**config.mk**
```make
export PLATFORM = ihp-sg13g2
export DESIGN_NAME = instr_fetch_queue
export DESIGN_NICKNAME = d
export VERILOG_FILES = /design/src/rtl/fetch_pkg.sv /design/src/rtl/fetch_fifo.sv /design/src/rtl/instr_fetch_queue.sv
export SDC_FILE = /design/constraint.sdc
export NUM_CORES = 1
export LEC_CHECK = 0
export ABC_AREA = 1
export BUFFER_PORTS_ARGS = -buffer_cell sg13g2_buf_2
export CORE_MARGIN = 25
export CORE_UTILIZATION = 54
export DETAILED_ROUTE_END_ITERATION = 10
export GPL_ROUTABILITY_DRIVEN = 1
export PLACE_DENSITY = 0.88
export SLEW_MARGIN = 20
export SYNTH_ARGS = -nofsm -noshare
export SYNTH_HDL_FRONTEND = slang
export SYNTH_SLANG_ARGS = --single-unit
```
**constraint.sdc**
```tcl
create_clock -name clk -period 5.15 [get_ports clk]
set_clock_uncertainty 0.2 [all_clocks]
set_input_delay 0.515 -clock clk [delete_from_list [all_inputs] [get_ports clk]]
set_output_delay 0.515 -clock clk [all_outputs]
set_load 0.03 [all_outputs]
```
**src/rtl/fetch_pkg.sv**
```systemverilog
// Shared types and constants for the instruction fetch queue.
package fetch_pkg;

  localparam int unsigned IW         = 16;
  localparam int unsigned AW         = 16;
  localparam int unsigned OPCODE_W   = 6;
  localparam int unsigned OPERAND_W  = 10;
  localparam int unsigned OPCODE_MSB = 15;
  localparam int unsigned OPCODE_LSB = 10;

  localparam logic [AW-1:0] RESET_PC = 16'h0000;

  typedef struct packed {
    logic [AW-1:0] pc;
    logic [IW-1:0] instr;
  } fetch_entry_t;

endpackage

```
**src/rtl/fetch_fifo.sv**
```systemverilog
// Prefetch FIFO of fetch entries: push/pop with a single-cycle flush to empty.
module fetch_fifo
  import fetch_pkg::*;
#(
  parameter  int unsigned DEPTH = 4,
  localparam int unsigned PW    = $clog2(DEPTH),
  localparam int unsigned CW    = PW + 1
) (
  input  logic         clk,
  input  logic         rst,
  input  logic         push,
  input  fetch_entry_t push_entry,
  input  logic         pop,
  input  logic         flush,
  output fetch_entry_t head_entry,
  output logic [CW-1:0] count
);

  fetch_entry_t  mem [DEPTH];
  logic [PW-1:0] rd_ptr;
  logic [PW-1:0] wr_ptr;
  logic          do_pop;

  // A pop on an empty queue is ignored.
  assign do_pop     = pop && (count != '0);
  assign head_entry = mem[rd_ptr];

  always_ff @(posedge clk or posedge rst) begin
    if (rst) begin
      rd_ptr <= '0;
      wr_ptr <= '0;
      count  <= '0;
    end else if (flush) begin
      rd_ptr <= '0;
      wr_ptr <= '0;
      count  <= '0;
    end else begin
      if (push)   wr_ptr <= wr_ptr + PW'(1);
      if (do_pop) rd_ptr <= rd_ptr + PW'(1);
      count <= count + CW'(push) - CW'(do_pop);
    end
  end

  // Storage is cleared on reset so the head reads as zero afterwards.
  always_ff @(posedge clk or posedge rst) begin
    if (rst) begin
      for (int i = 0; i < int'(DEPTH); i++) mem[i] <= '0;
    end else if (push && !flush) begin
      mem[wr_ptr] <= push_entry;
    end
  end

  a_count_bound: assert property (@(posedge clk) disable iff (rst)
    count <= CW'(DEPTH));

  a_no_write_full: assert property (@(posedge clk) disable iff (rst)
    !(push && !flush && (count == CW'(DEPTH))));

endmodule

```
**src/rtl/instr_fetch_queue.sv**
```systemverilog
// Fetch stage: credit-based sequential reads into a prefetch FIFO, head split
// into opcode/operand for decode; redirect flushes and restarts fetch.
module instr_fetch_queue #(
  parameter  int unsigned     DEPTH    = 4,
  parameter  int unsigned     AW       = 16,
  parameter  int unsigned     IW       = 16,
  parameter  logic [AW-1:0]   RESET_PC = 16'h0000,
  localparam int unsigned     CW       = $clog2(DEPTH) + 1
) (
  input  logic          clk,
  input  logic          rst,
  output logic          imem_req,
  output logic [AW-1:0] imem_addr,
  input  logic [IW-1:0] imem_rdata,
  input  logic          redirect,
  input  logic [AW-1:0] redirect_pc,
  output logic          out_valid,
  input  logic          out_ready,
  output logic [IW-1:0] out_instr,
  output logic [AW-1:0] out_pc,
  output logic [5:0]    out_opcode,
  output logic [9:0]    out_operand,
  output logic [AW-1:0] fetch_pc,
  output logic [CW-1:0] count
);

  import fetch_pkg::*;

  logic          inflight;
  logic [AW-1:0] pend_pc;
  logic          push;
  logic          pop;
  fetch_entry_t  push_entry;
  fetch_entry_t  head_entry;

  // Occupancy plus the outstanding read must leave room, so a response
  // always finds a free slot.
  assign imem_req  = !rst && !redirect &&
                     (({1'b0, count} + (CW+1)'(inflight)) < (CW+1)'(DEPTH));
  assign imem_addr = fetch_pc;

  // A response landing in a redirect cycle belongs to the old stream.
  assign push             = inflight && !redirect;
  assign pop              = out_valid && out_ready;
  assign push_entry.pc    = pend_pc;
  assign push_entry.instr = imem_rdata;

  always_ff @(posedge clk or posedge rst) begin
    if (rst) begin
      fetch_pc <= RESET_PC;
      inflight <= 1'b0;
      pend_pc  <= '0;
    end else if (redirect) begin
      fetch_pc <= redirect_pc;
      inflight <= 1'b0;
    end else begin
      inflight <= imem_req;
      if (imem_req) begin
        fetch_pc <= fetch_pc + AW'(1);
        pend_pc  <= fetch_pc;
      end
    end
  end

  fetch_fifo #(.DEPTH(DEPTH)) u_fifo (
    .clk        (clk),
    .rst        (rst),
    .push       (push),
    .push_entry (push_entry),
    .pop        (pop),
    .flush      (redirect),
    .head_entry (head_entry),
    .count      (count)
  );

  assign out_valid   = (count != '0);
  assign out_instr   = head_entry.instr;
  assign out_pc      = head_entry.pc;
  assign out_opcode  = out_instr[OPCODE_MSB:OPCODE_LSB];
  assign out_operand = out_instr[OPCODE_LSB-1:0];

endmodule

```
# Word level (Yosys, flattened, before mapping)
# Index checks and enable logic that the tools add are counted.
[op_classes] bitwise=3 mul=0 n_div=0 n_lt_le_gt_ge=4 shift=0 eq_ne=0 muxes=14 n_reduce_logical=14 n_addsub=6
[op_table] operator="bitwise mux 128 bit" n=1
[op_table] operator="2-to-1 mux 32 bit" n=3
[op_table] operator="binary-select mux 32 bit (select 2 bit)" n=1
[op_table] operator="demux 32 bit (select 2 bit)" n=1
[op_table] operator="2-to-1 mux 16 bit" n=2
[op_table] operator="adder 16 x 1 -> 16 bit, second input constant" n=1
[op_table] operator="2-to-1 mux 2 bit" n=4
[op_table] operator="logical AND 1 bit" n=7
[op_table] operator="greater-or-equal comparator 3 bit, second input constant" n=2
[op_table] operator="inverter 2 -> 3 bit" n=2
[op_table] operator="nonzero test 2 bit" n=3
[op_table] operator="adder 2 x 1 -> 2 bit, second input constant" n=2
[op_table] operator="adder 3 x 1 -> 4 bit" n=1
[op_table] operator="< comparator 4 x 3 -> 1 bit, second input constant" n=1
[op_table] operator="adder 3 x 1 -> 3 bit" n=1
[op_table] operator="< comparator 3 x 1 -> 1 bit, second input constant" n=1
[op_table] operator="2-to-1 mux 3 bit" n=1
[op_table] operator="nonzero test 3 bit" n=1
[op_table] operator="subtractor 3 x 1 -> 3 bit" n=1
[op_table] operator="logical NOT 1 bit" n=2
[op_table] operator="AND reduction 2 bit" n=1
[op_table] operator="2-to-1 mux 1 bit" n=1
[op_table] operator="inverter 1 bit" n=1
[word_totals] latch_bits=0 ff_bits=168 mem_bits_rw=0 in_bits=36 out_inout_bits=85 memories=0 mem_bits_ro=0

# Longest topological paths before layout
# Gate-level depths: netlist of run 1.
[logic_depth] ltp_word=6 depth_mapped=11

# Modules after synthesis
# Synthesis of run 1 repeated with hierarchy kept, for this count alone.
[unflattened] cells_unflattened=870 area_unflattened_um2=14361.1
[modules_own_cells] mod="fetch_fifo" seq_area_each_um2=6613.5 n_inst=1 area_per_inst_um2=11326.1 cells_each=677
[modules_own_cells] mod="instr_fetch_queue" seq_area_each_um2=1616.6 n_inst=1 area_per_inst_um2=3035.0 cells_each=193

# Worst setup path before layout of run 1
# Ideal clock, no wire load.
[synth_timing] kind="flip-flop to output port" start="register u_fifo.rd_ptr[0]" end="output port out_opcode[0]" stages_incl_launch_ff=8 setup_slack_ns=3.333 arrival_ns=1.102 path_cell_list="dfrbpq_1 buf_1 inv_1 buf_1 buf_1 nand2_1 a22oi_1 buf_1"
[synth_via] elab_chain_len=4
[synth_rtl] item="from (decl)" line_no="fetch_fifo.sv:20" text="logic [PW-1:0] rd_ptr;"
[synth_rtl] item="from (signal assigned)" line_no="fetch_fifo.sv:39" text="if (do_pop) rd_ptr <= rd_ptr + PW'(1);"
[synth_rtl] item="inverter 2 -> 3 bit (implied by the code)" line_no="fetch_fifo.sv:26" text="assign head_entry = mem[rd_ptr];"
[synth_rtl] item="binary-select mux 32 bit (select 2 bit)" line_no="fetch_fifo.sv:26"
[synth_rtl] item="2-to-1 mux 32 bit (implied by the code) (2 in a row)" line_no="fetch_fifo.sv:26"
[synth_rtl] item="to (decl)" line_no="instr_fetch_queue.sv:21" text="output logic [5:0] out_opcode,"
# No other way between the ends. The select of a mux whose other input is x is not followed.

# Worst setup path after layout of run 1
[layout_timing] start="register u_fifo.rd_ptr[0]" end="output port out_operand[5]"
[layout_via] elab_chain_len=4
[layout_rtl] item="inverter 2 -> 3 bit (implied by the code)" line_no="fetch_fifo.sv:26"
[layout_rtl] item="binary-select mux 32 bit (select 2 bit)" line_no="fetch_fifo.sv:26"
[layout_rtl] item="2-to-1 mux 32 bit (implied by the code) (2 in a row)" line_no="fetch_fifo.sv:26"
[layout_rtl] item="to (decl)" line_no="instr_fetch_queue.sv:22" text="output logic [9:0] out_operand,"
# No other way between the ends. The select of a mux whose other input is x is not followed.

==> metrics, run 1 <==
Routed WL between 20000 and 30000 um; number of max-fanout violations in the final report 1; fraction of layout cells with a size suffix above 1 roughly 17%; Cells on Worst Hold Path 2; Hold Path End pend_pc[7]; fin crit period 2.52 ns; worst endpoint required time 4.43 ns; Reg-to-Reg Start fetch_pc[1]; relative slew slack a little under nine tenths; initial drt markers around 390; core area 0.0255 mm^2; Tot GR Track Use 8.30%; Unique masters post-synth 22; root buf cell buf_8; n_taps 0; Worst Path Arrival about 1.8 ns; Antenna Violating Nets Remaining 0; sw frac between 20% and 30%; internal power 3.53 mW; via count about 6600; # DRC 0; Initial Util 55.0%; cell taking the most area after synthesis dfrbpq_1; Main synth FF type dfrbpq_1; Post-Route Utilization about two thirds; Top-Level Pins around 120; CP endpoint kind primary output; share of the synthesized area in the top cell type between 50% and 60%; Final Hold Fails 0; startpoint type of the worst setup path flop; GP Congestion about 0.56; min setup slack post-route 2.63 ns; Least-Margin Pin Slew approximately 0.35 ns; Clock Path Buffers 3; Comb pwr share between 20% and 30%; RSZ-0062 raised after global routing no; setup_tns 0 ns; Area contributors post-synth dfrbpq_1 59%, nand2_1 12%, o21ai_1 9.8%, buf_1 4.8%, a21oi_1 4.7%; violations in the final reports fanout limit; Mean Syn Cell Area roughly 16 um^2; critical path class reg -> out; period utilisation layout around half; Reg-to-Reg End fetch_pc[15]; register area share after synthesis between 50% and 60%; wire per inst approximately 26 um; CTS-repair resized insts 0; overflow left after global routing 0; Max Slew Vio Count 0; area fraction in compound gates after synthesis between 10% and 20%; WL Metal2 approximately 14000 um; Diodes inserted 0; Area Overhead vs Synth 19.2%; worst hold slack 0.0849 ns; HPWL Detailed approximately 21000 um; worst-path maximum fanout 8; Die Area 0.0445 mm^2; initial antenna violation count 0; Highest Clock Rate roughly 400 MHz; fin area about 0.017 mm^2; worst r2r path cells 10; Worst Hold Class reg -> reg; Post-Syn Area about 0.014 mm^2; fin nets between 1000 and 1500; Pwr Density between 200 and 300 mW/mm^2; maxcap violations 0; # rows 42; IO Port Bufs 120; Post-Place Setup Slack ~2.9 ns; Die Width 211 um; Warnings, synthesis 1; Clock power frac between 20% and 30%; vias in the first global route 6625; largest net degree at the start of global routing 17; post-CTS setup buffer count 0; fin cells roughly 1100; H-tree levels 5; maximum vdd drop between 5 and 6 mV; simple-gate area share of the yosys netlist around 15%; largest family of logic cells by synthesized area compound AO/OA/AOI/OAI gates; multiplexer share of the synthesized area less than 1%; CTS Buf Count between 40 and 50; sequential share of power 49.5%; TritonCTS clock tree built; most numerous cell in the Yosys netlist nand2_1; clk slew on worst S/H paths approximately 0.030 ns; FF-to-FF setup slack approximately 3 ns; Gate Count Post-Synth slightly below 900; XOR/XNOR Fraction of Synth Area less than 1%; Post-synth top cells 225 x nand2_1, 168 x dfrbpq_1, 152 x o21ai_1; Top Metal Used Metal5; Post-Place Cells between 1000 and 1500; Total Power slightly below 5 mW; WL Metal4 ~850 um; routed wl Metal3 about 13000 um; CTS hold repair buffers 0; Leakage ~670 nW; Die Ht about 210 um; final setup fails 0; FF+latch count, synth ~170; Vias/cell 6.24; placed instance area 0.0151 mm^2; clock sink total 168; status finished, violations left; Sw Pwr ~1.3 mW; first-pass GRT wire length 44000 um; TritonRoute pass-1 iters 4; Syn Nets 909; hold_sp pend_pc[7]; Worst-Skew Late Latency around 0.37 ns
worst max-delay path by stage:
stage	start	to	depth (start not counted)
global route	u_fifo.rd_ptr[0]	out_instr[4]	7
global placement	rst	u_fifo.mem[4]	8
finish	u_fifo.rd_ptr[0]	out_operand[5]	7
detailed placement	rst	u_fifo.mem[4]	8
floorplan	rst	fetch_pc[0]	1
CTS	u_fifo.rd_ptr[0]	out_instr[5]	7
routing by layer:
metal	track usage, %	up-vias
Metal1	-	3390
Metal2	20.0	3049
Metal3	13.8	167
Metal4	0.0783	4
Metal5	0	-
worst max-delay path: stages, from the launching register on:
cell	delay, ns
dfrbpq_1	0.26
buf_1	0.19
buf_1	0.20
buf_1	0.22
buf_1	0.20
a21oi_1	0.11
a22oi_1	0.11
buf_2	0.15
cell usage in the layout (no fill, tap or decap):
cell type  netlist  layout
nand3b_1         1       1
dfrbpq_1       168     168
mux2_1           1       1
inv_2            2       2
nand2_1        225     225
a21oi_1         73      73
buf_8            1      33
buf_2            0     120
nor2b_1          2       2
nand3_1         15      15
o21ai_1        152     152
nor3_1           5       5
inv_1           54      62
xnor2_1          5       5
a22oi_1         46      46
nand2b_1         2       2
nand2_2          3       3
a21o_1           1       1
buf_16           0      16
buf_1           92     103
nor2_1          18      18
nor3_2           3       3
xor2_1           2       2
nand4_1          2       2
sequential cells by signal, summed over array words and instances, names as in the netlist:
signal,flops
u_fifo.count,3
inflight,1
fetch_pc,16
u_fifo.mem,128
pend_pc,16
u_fifo.wr_ptr,2
u_fifo.rd_ptr,2
power groups by stage:
stage | clock [mW] | sequential [mW] | combinational [mW]
2_1_floorplan | 0 | 2.40 | 0.729
3_3_place_gp | 0 | 2.40 | 1.07
3_5_place_dp | 0 | 2.41 | 1.10
4_1_cts | 1.36 | 2.40 | 1.11
5_1_grt | 1.42 | 2.43 | 1.21
6_report | 1.35 | 2.40 | 1.10
cells by family (layout without fill, tap and decap cells):
logic type,after synthesis,after routing
compound gates,272,272
xor+xnor,7,7
buf+inv,149,336
flops,168,168
mux,1,1
simple gates,276,276
final cells by class:
class	instances	area, um^2
fillers	1197	8760
flip-flops and latches	168	8230
repair buffers	223	1840
multi-input cells	556	4770
clock buffers	49	1500
clock inverters	8	43.5
inverters	56	308
No activity file was read; power rests on OpenSTA's default activity.
==> run 2, diff against run 1 <==
Settings changed: ABC_AREA 1 to 0, CORE_UTILIZATION 54 to 52, PLACE_DENSITY 0.88 to 0.89.
Clock period 5.15 ns to 2.2 ns, I/O delays scaled along.
==> run 2 against run 1 <==
The run still ends with fanout limit unresolved. Synthesized area increased by 2.6%. Via count is 22% lower. Total power is 100% higher. Combinational power increased by 31%. Core utilization fell by 0.89 points. Flip-flop and latch count unchanged. Hold slack better by 0.030 ns. Worst setup slack worse by 2.5 ns. Highest routed layer is now Metal4.
==> metrics, run 2 <==
status finished, violations left; violations in the final reports fanout limit; register area share after synthesis 57.3% (-1.5 points); Die Width 216 um (+2.4%); clk slew on worst S/H paths 0.03 ns (about the same); Clock Path Buffers 3 (unchanged); wire per inst 35.0 um (+33%); initial antenna violation count 0 (unchanged); Highest Clock Rate just under 500 MHz; Worst-Skew Late Latency 0.37 ns (about the same); Antenna Violating Nets Remaining 0 (unchanged); setup_tns 0 ns (unchanged); Diodes inserted 0 (unchanged); Die Ht 216 um (+2.4%); RSZ-0062 raised after global routing no; H-tree levels 5 (unchanged); routed wl Metal3 12200 um (-5.9%); first-pass GRT wire length 41500 um (-5.7%); Final Hold Fails 0 (unchanged); overflow left after global routing 0 (unchanged); # rows 43 (+2.4%); CTS hold repair buffers 45 (+45); multi-input logic area 0.00519 mm^2 (+8.7%); Largest regs u_fifo.mem x128, fetch_pc x16, pend_pc x16; Post-synth top cells 168 x dfrbpq_1, 144 x mux2_1, 44 x buf_1; clock sink total 168 (unchanged); IO Port Bufs 120 (unchanged); number of max-fanout violations in the final report 1 (unchanged); Die Area 0.0467 mm^2 (+4.9%); post-CTS setup buffer count 0 (unchanged); Area Overhead vs Synth 21.3%; Routed WL 27200 um (-2.7%); WL Metal2 14500 um (+3.0%); Pwr Density 559 mW/mm^2 (+92%); fin crit period 2.07 ns; worst endpoint required time 1.78 ns (-2.65 ns); root buf cell buf_8; Worst Hold Class reg -> reg; n_taps 0 (unchanged); GP Congestion 0.562 (about the same); Worst Path Arrival 1.65 ns (-0.16 ns); Unique masters post-synth 34 (+55%); fin nets 808 (-26%); Cells on Worst Hold Path 1 (-1); Largest Register u_fifo.mem; fin cells 778 (-27%); Top-Level Pins 121 (unchanged); Leakage 761 nW (+14%); max reg flops 128 (unchanged); Initial Util 53.3% (-1.7 points); period utilisation layout between 90% and 100%; worst r2r path cells 6 (-4); maxcap violations 0 (unchanged); Least-Margin Pin Slew 0.453 ns (+0.104 ns); vias in the first global route 5548 (-16%); cell taking the most area after synthesis dfrbpq_1; CTS Buf Count 49 (unchanged); CTS-repair resized insts 0 (unchanged); via count 5130 (-22%); most numerous cell in the Yosys netlist dfrbpq_1; most frequent cells in the layout 168 x dfrbpq_1, 144 x mux2_1, 129 x buf_2; Vias/cell 6.59 (+5.7%); Post-Syn Area 0.0144 mm^2 (+2.6%); WL Metal4 459 um (-46%); initial drt markers 325 (-16%); maximum vdd drop 6.75 mV (+15%); register area 0.00823 mm^2 (unchanged); Syn Nets 593 (-35%); most common cell after layout, fill and taps aside dfrbpq_1; Max Slew Vio Count 0 (unchanged); fillers 1114 (-6.9%); critical path class reg -> out; CP endpoint kind primary output; Post-Place Cells 676 (-33%); Mean Syn Cell Area 25.8 um^2 (+61%); startpoint type of the worst setup path flop; relative slew slack 81.9% (-4.2 points); HPWL Detailed 19600 um (-4.9%); final setup fails 0 (unchanged); worst-path maximum fanout 8 (unchanged); share of the synthesized area in the top cell type 57.3% (-1.5 points); Area contributors post-synth dfrbpq_1 57%, mux2_1 18%, mux4_1 8.5%, buf_8 3.0%, buf_1 2.2%; FF+latch count, synth 168 (unchanged); Tot GR Track Use 7.61% (-0.69 points); Post-Route Utilization 64.7% (-0.89 points); fraction of layout cells with a size suffix above 1 24.6% (+7.9 points); # DRC 0 (unchanged); Gate Count Post-Synth 557 (-36%); largest net degree at the start of global routing 17 (unchanged); TritonCTS clock tree built; Main synth FF type dfrbpq_1; core area 0.0269 mm^2 (+5.8%); Warnings, synthesis 1 (unchanged); TritonRoute pass-1 iters 4 (unchanged)
## run 2: changes by cell type in the layout (fill, tap and decap cells not counted), moves of 9 or more
cell,delta
nand2_1,-207
mux2_1,+143
o21ai_1,-135
a21oi_1,-70
inv_1,-51
dlygate4sd3_1,+45
buf_1,-43
a22oi_1,-42
mux4_1,+32
nor2b_1,+15
nor2_1,-11
or4_1,+10
buf_2,+9
## run 2: final timing paths
kind | slack, ns | to | from
min in group asynchronous | 0.35 | u_fifo.rd_ptr[1] | rst
max reg2reg | 0.55 | u_fifo.mem[34] | inflight
min | 0.11 | u_fifo.mem[41] | u_fifo.mem[41]
max | 0.13 | out_pc[14] | u_fifo.rd_ptr[0]
max in group asynchronous | 0.72 | u_fifo.mem[37] | rst
min reg2reg | 0.11 | u_fifo.mem[41] | u_fifo.mem[41]
## run 2: cell families after synthesis
family                    count (synthesis)  share of synthesized area (%)
muxes                                   177                           26.8
DFF                                     168                           57.3
and+or+nand+nor                          99                           6.82
buffers and inverters                    80                           6.56
AOI/OAI and AO/OA                        25                           1.67
xor gates and xnor gates                  8                          0.809
## run 2: layout make-up
class                      instances  share of cell area, %
clock buffer                      49                   8.64
inverter                           4                  0.135
sequential                       168                   47.3
timing repair buffer             240                   13.9
clock inverter                     8                  0.250
multi-input combinational        309                   29.8
## run 2: power breakdown
group	switching (mW)	internal (mW)
logic	0.723	0.714
clock network	0.993	2.17
registers	0.267	4.88
total	1.98	7.75
## run 2: metal layers
| metal | track usage [%] | part of all wire (%) | vias up |
|---|---|---|---|
| Metal1 | - | - | 2605 |
| Metal2 | 18.7 | 53 | 2428 |
| Metal3 | 12.3 | 45 | 97 |
| Metal4 | 0.0830 | 1.7 | 0 |
| Metal5 | 0 | 0 | - |
## run 2: worst max-delay path, cell delays in order (launching register included)
cell and delay, ns:
dfrbpq_1 0.34, buf_1 0.43, mux4_1 0.37, buf_2 0.14
## run 2: per-stage QoR
step           hold slack [ns]  worst slack, ns  power, mW  area, um^2
2_1_floorplan           0.0985            0.118       6.09       14400
3_3_place_gp             0.108            0.562       6.48       15100
3_5_place_dp             0.110            0.483       6.55       15100
4_1_cts                  0.118            0.126       9.77       17400
5_1_grt                  0.126           0.0738       10.0       17400
6_report                 0.115            0.130       9.74       17400
==> run 3, diff against run 2 <==
Settings changed: ABC_AREA 0 to 1, CORE_UTILIZATION 52 to 51, PLACE_DENSITY 0.89 to 0.88.
==> run 3 against run 2 <==
The flow still finishes with violations (fanout limit). Sequential share of layout area is essentially flat. Non-clock buffer count up 32. Hold slack lost 0.028 ns. Sequential power increased by 8.9%. Critical endpoint is now out_pc[9]. Largest cell class unchanged.
==> metrics, run 3 (synthesized netlist as in run 1, its figures left out) <==
n_taps 0 (unchanged); Largest regs u_fifo.mem x128, fetch_pc x16, pend_pc x16; overflow left after global routing 0 (unchanged); status finished, violations left; Die Width 216 um (-0.22%); GP Congestion 0.558 (-0.69%); initial antenna violation count 0 (unchanged); largest net degree at the start of global routing 17 (unchanged); number of max-fanout violations in the final report 1 (unchanged); Worst-Skew Late Latency 0.37 ns (about the same); first-pass GRT wire length 45700 um (+10%); # rows 43 (unchanged); fraction of layout cells with a size suffix above 1 17.0% (-7.6 points); crit-path cells buf_1, buf_1, buf_1, a21oi_1, a22oi_1, buf_2; CP max stage cell buf_1; Routed WL 29200 um (+7.3%); fin cells 1109 (+43%); violations in the final reports fanout limit; Max stage delay on crit path 0.22 ns (-0.21 ns); Worst Path Arrival 1.60 ns (-0.05 ns); Leakage 725 nW (-4.6%); Worst Hold Class reg -> reg; Post-Place Cells 1016 (+50%); Initial Util 52.2% (-1.2 points); fin crit period 2.02 ns (-0.0518 ns); clock sink total 168 (unchanged); critical path class reg -> out; Buf+Inv Stages, Crit Path 4 (+2); Cells on Worst Hold Path 2 (+1); setup_tns 0 ns (unchanged); post-CTS setup buffer count 0 (unchanged); maxcap violations 0 (unchanged); IO Port Bufs 120 (unchanged); worst endpoint required time 1.78 ns (about the same); Top-Level Pins 121 (unchanged); maximum vdd drop 20.0 mV (+200%); FF-to-FF setup slack 0.34 ns (-0.21 ns); RSZ-0062 raised after global routing no; Final Hold Fails 0 (unchanged); CP top delay family buffers and inverters; max reg flops 128 (unchanged); CP endpoint kind primary output; Crit path top cell by count buf_1; H-tree levels 5 (unchanged); CTS hold repair buffers 36 (-20%); worst hold slack 0.0872 ns (-0.0276 ns); Clock Path Buffers 3 (unchanged); CP Depth 6 (+3); TritonRoute pass-1 iters 4 (unchanged); final setup fails 0 (unchanged); fin nets 1139 (+41%); CTS-repair resized insts 0 (unchanged); clk slew on worst S/H paths 0.03 ns (about the same); via count 6790 (+32%); worst-path maximum fanout 8 (unchanged); relative slew slack 85.8% (+3.9 points); Die Area 0.0465 mm^2 (-0.44%); Least-Margin Pin Slew 0.355 ns (-0.0984 ns); vias in the first global route 6874 (+24%); Largest Register u_fifo.mem; period utilisation layout 91.8% (-2.4 points); most common cell after layout, fill and taps aside nand2_1; Max Slew Vio Count 0 (unchanged); most frequent cells in the layout 225 x nand2_1, 168 x dfrbpq_1, 152 x o21ai_1; Diodes inserted 0 (unchanged); # DRC 0 (unchanged); Tot GR Track Use 8.40% (+0.79 points); startpoint type of the worst setup path flop; worst r2r path cells 10 (+4); root buf cell buf_8; Area Overhead vs Synth 24.4%; wire per inst 26.3 um (-25%); Vias/cell 6.12 (-7.1%); CTS Buf Count 49 (unchanged); TritonCTS clock tree built; initial drt markers 408 (+26%); Highest Clock Rate 495 MHz (+2.6%); Antenna Violating Nets Remaining 0 (unchanged); HPWL Detailed 21200 um (+7.9%); core area 0.0268 mm^2 (-0.29%); fillers 1261 (+13%); Pwr Density 655 mW/mm^2 (+17%); Die Ht 216 um (-0.22%)
[run 3: path summary, 6_finish.rpt]
kind / from / endpoint
worst max-delay path: u_fifo.rd_ptr[0] / out_pc[9]
worst min-delay path: u_fifo.mem[77] / u_fifo.mem[77]
worst max register to register: fetch_pc[1] / fetch_pc[15]
worst min register to register: u_fifo.mem[77] / u_fifo.mem[77]
max in group asynchronous: rst / fetch_pc[1]
min in group asynchronous: rst / u_fifo.count[2]
[run 3: final cells by class]
class | count | area (um^2) | area share [%]
clock buffers | 49 | 1500 | 8.64
clock inverters | 8 | 43.5 | 0.250
inverters | 56 | 310 | 1.78
multi-input cells | 556 | 4770 | 27.4
flip-flops and latches | 168 | 8230 | 47.3
repair buffers | 272 | 2560 | 14.7
[run 3: routing by layer]
layer | routed length [um] | up-vias | global-route usage (%)
Metal4 | 756 | 0 | 0.144
Metal2 | 15200 | 3140 | 20.7
Metal3 | 13200 | 158 | 13.5
Metal5 | 0 | - | 0
Metal1 | - | 3492 | -
[run 3: worst min-delay path, delay by kind of cell, from the launching register on]
family / cells / cell delay [ns]
DFF: 1 / 0.17
and+or+nand+nor: 1 / 0.04
AOI/OAI and AO/OA: 1 / 0.04
[run 3: where the power goes]
part / switching [mW] / internal [mW]
Clock: 0.993 / 2.17
Combinational: 1.78 / 0.877
Sequential: 0.323 / 5.28
[run 3: per-stage QoR]
stage          setup WS (ns)  instance area, um^2  total power [mW]  utilization (%)
3_3_place_gp           0.449                15300              8.14             56.9
4_1_cts                0.161                17400              11.5             64.9
6_report               0.181                17400              11.4             64.9
3_5_place_dp           0.371                15300              8.23             56.9
2_1_floorplan          0.118                14000              7.31                -
5_1_grt               0.0421                17400              11.9             64.9
